`config.mk`:
```
export PLATFORM = asap7
export DESIGN_NAME = wb2axil_bridge
export DESIGN_NICKNAME = d
export VERILOG_FILES = /design/src/rtl/wb2axil_bridge.sv
export SDC_FILE = /design/constraint.sdc
export NUM_CORES = 1
export LEC_CHECK = 0
export ABC_AREA = 1
export BUFFER_PORTS_ARGS = -buffer_cell BUFx4_ASAP7_75t_R
export CAP_MARGIN = 15
export CORE_MARGIN = 1.5
export CORE_UTILIZATION = 46
export CORNER = WC
export CTS_BUF_LIST = BUFx16f_ASAP7_75t_R
export DETAILED_ROUTE_END_ITERATION = 12
export PLACE_DENSITY = 0.79
export SLEW_MARGIN = 20
export SYNTH_ARGS = -nofsm -noshare
export SYNTH_HDL_FRONTEND = slang
export SYNTH_SLANG_ARGS = --single-unit
```
`constraint.sdc`:
```
# times in ps, capacitances in fF
create_clock -name m_axi_aclk -period 350 [get_ports m_axi_aclk]
set_input_delay 70 -clock m_axi_aclk [delete_from_list [all_inputs] [get_ports m_axi_aclk]]
set_output_delay 70 -clock m_axi_aclk [all_outputs]
set_load 2 [all_outputs]
```
`src/rtl/wb2axil_bridge.sv`:
```
// Wishbone B4 pipelined slave to AXI4-Lite master bridge.
// One transaction in flight; timeout orphans the WB side while AXI completes.
module wb2axil_bridge #(
    parameter int ADDR_W      = 32,
    parameter int DATA_W      = 32,
    parameter int TIMEOUT_CYC = 256
) (
    input  logic                m_axi_aclk,
    input  logic                m_axi_aresetn,
    input  logic                wb_cyc_i,
    input  logic                wb_stb_i,
    input  logic                wb_we_i,
    input  logic [ADDR_W-1:0]   wb_addr_i,
    input  logic [DATA_W-1:0]   wb_data_i,
    input  logic [DATA_W/8-1:0] wb_sel_i,
    output logic                wb_stall_o,
    output logic                wb_ack_o,
    output logic                wb_err_o,
    output logic [DATA_W-1:0]   wb_data_o,
    output logic                m_axi_awvalid,
    input  logic                m_axi_awready,
    output logic [ADDR_W-1:0]   m_axi_awaddr,
    output logic [2:0]          m_axi_awprot,
    output logic                m_axi_wvalid,
    input  logic                m_axi_wready,
    output logic [DATA_W-1:0]   m_axi_wdata,
    output logic [DATA_W/8-1:0] m_axi_wstrb,
    input  logic                m_axi_bvalid,
    output logic                m_axi_bready,
    input  logic [1:0]          m_axi_bresp,
    output logic                m_axi_arvalid,
    input  logic                m_axi_arready,
    output logic [ADDR_W-1:0]   m_axi_araddr,
    output logic [2:0]          m_axi_arprot,
    input  logic                m_axi_rvalid,
    output logic                m_axi_rready,
    input  logic [DATA_W-1:0]   m_axi_rdata,
    input  logic [1:0]          m_axi_rresp
);

    localparam int STRB_W = DATA_W / 8;
    localparam int CNT_W  = (TIMEOUT_CYC > 1) ? $clog2(TIMEOUT_CYC + 1) : 1;

    typedef enum logic [2:0] {
        IDLE,
        WR_REQ,
        WR_RESP,
        RD_REQ,
        RD_RESP
    } state_e;

    state_e              state_q, state_d;
    logic [ADDR_W-1:0]   addr_q, addr_d;
    logic [DATA_W-1:0]   data_q, data_d;
    logic [STRB_W-1:0]   sel_q, sel_d;
    logic [DATA_W-1:0]   rdata_q, rdata_d;
    logic [CNT_W-1:0]    cnt_q, cnt_d;
    logic                aw_done_q, aw_done_d;
    logic                w_done_q, w_done_d;
    logic                orphan_q, orphan_d;
    logic                stall_q;
    logic                ack_q, ack_d;
    logic                err_q, err_d;
    logic                accept;
    logic                live;
    logic                resp_hs;
    logic                timeout_hit;

    assign accept  = (state_q == IDLE) && wb_cyc_i && wb_stb_i && !stall_q;
    assign live    = !orphan_q && wb_cyc_i;
    assign resp_hs = ((state_q == WR_RESP) && m_axi_bvalid)
                  || ((state_q == RD_RESP) && m_axi_rvalid);

    // Timeout fires once, on the TIMEOUT_CYC-th busy cycle, unless the response lands then.
    assign timeout_hit = (TIMEOUT_CYC != 0) && (state_q != IDLE) && live && !resp_hs
                      && (cnt_q == CNT_W'(TIMEOUT_CYC - 1));

    assign m_axi_awvalid = (state_q == WR_REQ) && !aw_done_q;
    assign m_axi_wvalid  = (state_q == WR_REQ) && !w_done_q;
    assign m_axi_bready  = (state_q == WR_RESP);
    assign m_axi_arvalid = (state_q == RD_REQ);
    assign m_axi_rready  = (state_q == RD_RESP);
    assign m_axi_awaddr  = addr_q;
    assign m_axi_araddr  = addr_q;
    assign m_axi_wdata   = data_q;
    assign m_axi_wstrb   = sel_q;
    assign m_axi_awprot  = 3'b000;
    assign m_axi_arprot  = 3'b000;

    assign wb_stall_o = stall_q;
    assign wb_ack_o   = ack_q;
    assign wb_err_o   = err_q;
    assign wb_data_o  = rdata_q;

    // Next-state, capture, response pulses and orphan tracking.
    always_comb begin
        state_d   = state_q;
        addr_d    = addr_q;
        data_d    = data_q;
        sel_d     = sel_q;
        rdata_d   = rdata_q;
        cnt_d     = cnt_q;
        aw_done_d = aw_done_q;
        w_done_d  = w_done_q;
        orphan_d  = orphan_q;
        ack_d     = 1'b0;
        err_d     = 1'b0;
        unique case (state_q)
            IDLE: begin
                aw_done_d = 1'b0;
                w_done_d  = 1'b0;
                cnt_d     = '0;
                if (accept) begin
                    addr_d  = wb_addr_i;
                    data_d  = wb_data_i;
                    sel_d   = wb_sel_i;
                    state_d = wb_we_i ? WR_REQ : RD_REQ;
                end
            end
            WR_REQ: begin
                if (m_axi_awready && !aw_done_q) aw_done_d = 1'b1;
                if (m_axi_wready && !w_done_q)   w_done_d  = 1'b1;
                if (aw_done_d && w_done_d)       state_d   = WR_RESP;
            end
            WR_RESP: begin
                if (m_axi_bvalid) begin
                    state_d = IDLE;
                    if (live) begin
                        ack_d = !m_axi_bresp[1];
                        err_d = m_axi_bresp[1];
                    end
                end
            end
            RD_REQ: begin
                if (m_axi_arready) state_d = RD_RESP;
            end
            RD_RESP: begin
                if (m_axi_rvalid) begin
                    state_d = IDLE;
                    if (live) begin
                        ack_d = !m_axi_rresp[1];
                        err_d = m_axi_rresp[1];
                        if (!m_axi_rresp[1]) rdata_d = m_axi_rdata;
                    end
                end
            end
            default: state_d = IDLE;
        endcase
        if (state_q != IDLE) begin
            if (!orphan_q) cnt_d = cnt_q + CNT_W'(1);
            if (timeout_hit) begin
                err_d    = 1'b1;
                orphan_d = 1'b1;
            end
            if (!wb_cyc_i) orphan_d = 1'b1;
        end
        if (state_d == IDLE) orphan_d = 1'b0;
    end

    // State and datapath registers.
    always_ff @(posedge m_axi_aclk or negedge m_axi_aresetn) begin
        if (!m_axi_aresetn) begin
            state_q   <= IDLE;
            addr_q    <= '0;
            data_q    <= '0;
            sel_q     <= '0;
            rdata_q   <= '0;
            cnt_q     <= '0;
            aw_done_q <= 1'b0;
            w_done_q  <= 1'b0;
            orphan_q  <= 1'b0;
            stall_q   <= 1'b0;
            ack_q     <= 1'b0;
            err_q     <= 1'b0;
        end else begin
            state_q   <= state_d;
            addr_q    <= addr_d;
            data_q    <= data_d;
            sel_q     <= sel_d;
            rdata_q   <= rdata_d;
            cnt_q     <= cnt_d;
            aw_done_q <= aw_done_d;
            w_done_q  <= w_done_d;
            orphan_q  <= orphan_d;
            stall_q   <= (state_d != IDLE);
            ack_q     <= ack_d;
            err_q     <= err_d;
        end
    end

endmodule
```
==> reports/summary.log <==
[critical_path] data arrival time of the worst path 314 ps
[critical_path] kind of end point of the critical path output port
[die] I/O pin count 260
[route] final routed DRC violation total 0
[route] Routed M2 length 700 µm
[route] average routed wire per standard cell 2.01 µm
[place] weighted congestion at the end of routability-driven global placement 0.565
[sta] number of setup violations in the final report 108
[die] die span in y 16.6 µm
[clocking] Worst-path clk slew 15 ps
[pwr] Design Power 2.01 mW
[global_route] wire length of the first global-routing pass 3.25 mm
[global_route] vias in the first global route 6063
[cells_and_area] Total Nets Final 1096
[die] DIE AREA 274 µm²
[sta] unrepaired setup endpoints after global routing yes
[pwr] proportion of total power due to net switching 0.333
[place] PortBufs 251
[cells_and_area] area delta synth->final 52.8%
[critical_path] critical path type register to output port
[global_route] total grt overflow 0
[clocking] cts bufs inserted 17
[pwr] worst supply voltage drop on vdd 5.09 mV
[run_status] violations in the final reports setup timing
[run_status] outcome complete, but fails checks
[cells_and_area] area occupied by multi-input gates 29.2 µm²
[critical_path] crit start category register
[sta] final slew viol count 0
[clocking] TritonCTS sink count 118
[place] HPWL after DPL 1.68 mm
[cells_and_area] share of cells above drive strength 1 0.438
[critical_path] register-to-register path setup slack -30 ps
[die] num rows 49
[sta] final worst clock skew 6.44 ps
[pwr] net switching component of the power 670 µW
[pwr] Clock Power Share 0.205
[logic_synthesis] netlist area before placement 84.6 µm²
[run] maxcap violations 0
[clocking] CTS Hold Bufs 0
[global_route] gr usage total 0.0930
[logic_synthesis] Gate Count Post-Synth 595
[critical_path] Reg2Reg Depth 8
[cells_and_area] total area of sequential cells 44.7 µm²
[cells_and_area] filler instances 878
[cells_and_area] Non-Filler Instances 1091
[pwr] part of the total power dissipated in sequential elements 0.285
[logic_synthesis] synthesized area divided by synthesized cell count 0.142 µm²
[logic_synthesis] sequential element share of the synthesized area 0.529
[sta] time the final worst path needs with I/O delays and setup 384 ps
[pwr] leakage power of the design 1630 nW
[route] starting DRC count in detailed routing 128
[pwr] share of total power in combinational logic 0.511
[critical_path] required time of the worst setup path 280 ps
[die] area of the core region 179 µm²
[sta] endpoints failing hold 0
[route] via total after detailed routing 6681
[clocking] H-tree depth 4
[global_route] maximum number of pins on one net before global-route repair 50
[pwr] power density over the cells 15600 nW/µm²
[route] detailed-route wire length 2.20 mm
[route] post-detailed-route via-to-cell ratio 6.12
[hold_path] path category of the worst min-delay check primary input to async pin
[sta] worst hold slack 13.9 ps
[clocking] TritonCTS clock tree done
[sta] highest achievable clock rate 2600 MHz
[cells_and_area] Diodes inserted 0
[route] routed length on M4 234 µm
[route] M3 wire length 1.03 mm
[sta] final critical-path share of the clock period 1.10
[cells_and_area] final core utilization 0.724
[logic_synthesis] synthesis-stage register bit count 118
[route] antenna-violating nets left 0
[route] Detailed Routing Iterations Pass 1 3
[clocking] clock latency on the worst-skew pair 80 ps
[clocking] maximum clock path buffer count 2
[sta] setup TNS -2318 ps
[sta] Final Worst Setup Slack -33.9 ps
[sta] Slew @ Worst Pin 171 ps
[die] initial cell density of the core 0.474
[sta] max_slew headroom 0.465
[route] uppermost metal layer occupied by signal nets M5
[die] Die Width 16.6 µm
[logic_synthesis] number of distinct standard cells referenced by the synthesized netlist 30
[place] cell count after placement 1039
[critical_path] CP Max Fanout 5
[logic_synthesis] warnings from Yosys 1
[pwr] internal power 1.34 mW
[clocking] clock tree root buffer cell BUFx16f_ASAP7_75t_R
-- synthesized netlist by cell type (all sizes together) --
| master | number | area [µm²] |
|---|---|---|
| INV | 125 | 5.50 |
| DFFASRHQN | 118 | 44.7 |
| AO21 | 105 | 9.64 |
| AND3 | 75 | 6.56 |
| BUF | 71 | 7.45 |
| NOR2 | 45 | 3.99 |
| NAND2 | 18 | 1.81 |
| AND2 | 8 | 0.758 |
| NAND3 | 7 | 1.25 |
| NOR3 | 5 | 0.933 |
| AOI21 | 4 | 0.467 |
| OAI21 | 3 | 0.350 |
| AO22 | 2 | 0.262 |
| OA21 | 2 | 0.204 |
| OR2 | 2 | 0.175 |
| AND4 | 1 | 0.117 |
| AO32 | 1 | 0.117 |
| AOI211 | 1 | 0.175 |
| TIEHI | 1 | 0.0437 |
| TIELO | 1 | 0.0437 |
-- routing by layer --
layer,track usage,up-vias
M2,0.192,3494
M6,0,0
M4,0.0349,204
M3,0.170,527
M5,0.0657,0
M7,0,-
M1,-,2456
-- layout by cell type, fill, tap and decap left out, drive strengths merged, types with 3 or more instances in the layout --
cell type / count
BUF: 333
INV: 138
DFFASRHQN: 118
TIEHI: 118
AO21: 105
AND3: 75
NOR2: 45
NAND2: 18
AND2: 9
NAND3: 7
TIELO: 6
NOR3: 5
AOI21: 4
OAI21: 3
-- metrics by stage --
stage | area [µm²] | worst slack [ps]
floorplan | 90.9 | -36.0
global placement | 116 | 8.57
detailed placement | 116 | 5.41
CTS | 124 | -38.0
global route | 129 | -45.5
finish | 129 | -33.9
-- logic make-up (layout without fill, tap and decap cells) --
| kind of cell | Yosys count | count (layout) | share of synthesized area |
|---|---|---|---|
| flip-flops | 118 | 118 | 0.529 |
| buffers and inverters | 196 | 471 | 0.153 |
| other | 2 | 124 | 0.00103 |
| AND/OR/NAND/NOR | 161 | 162 | 0.184 |
| AO/OA/AOI/OAI | 118 | 118 | 0.133 |
-- timing repair --
item | in CTS | in global routing
resized for setup | 27 | 84
pin swaps | 5 | 19
endpoints found under the setup margin | 6 | 114
setup buffers | 8 | 7
gates cloned | 0 | 9
-- final timing paths --
kind                                     to            start
max                           m_axi_awvalid       state_q[0]
min                               aw_done_q    m_axi_aresetn
max reg2reg                   wb_data_o[30]       state_q[1]
min reg2reg                        cnt_q[7]         cnt_q[7]
max in group asynchronous  m_axi_araddr[28]    m_axi_aresetn
min in group m_axi_aclk       wb_data_o[30]  m_axi_rdata[30]
-- final cells by class --
class                      instances  area share
sequential                       118       0.346
timing repair buffer             316       0.272
multi-input combinational        280       0.226
inverter                         125      0.0431
clock buffer                      17      0.0422
tie                              124      0.0420
tap                               98      0.0221
clock inverter                    13     0.00654
-- worst max-delay path: stages (launching register included) --
cell	delay, ps
DFFASRHQNx1_ASAP7_75t_R	89
BUFx6f_ASAP7_75t_R	40
BUFx6f_ASAP7_75t_R	29
NOR2x2_ASAP7_75t_R	20
AND2x4_ASAP7_75t_R	31
BUFx6f_ASAP7_75t_R	23
-- power by group through the flow --
| stage | Sequential [mW] | Combinational (mW) | Clock (mW) |
|---|---|---|---|
| after global placement | 0.562 | 0.927 | 0 |
| after detailed placement | 0.563 | 0.933 | 0 |
| after floorplan | 0.561 | 0.615 | 0 |
| after global routing | 0.580 | 1.07 | 0.427 |
| final | 0.572 | 1.03 | 0.412 |
| after CTS | 0.560 | 0.971 | 0.415 |
-- sequential cells by signal (all words and copies together) (netlist names), 3 cells and up --
name / cells
wb_data_o: 32
cnt_q: 9
m_axi_wdata: 32
m_axi_wstrb: 4
m_axi_araddr: 32
state_q: 3
No activity file was read; power rests on OpenSTA's default activity.
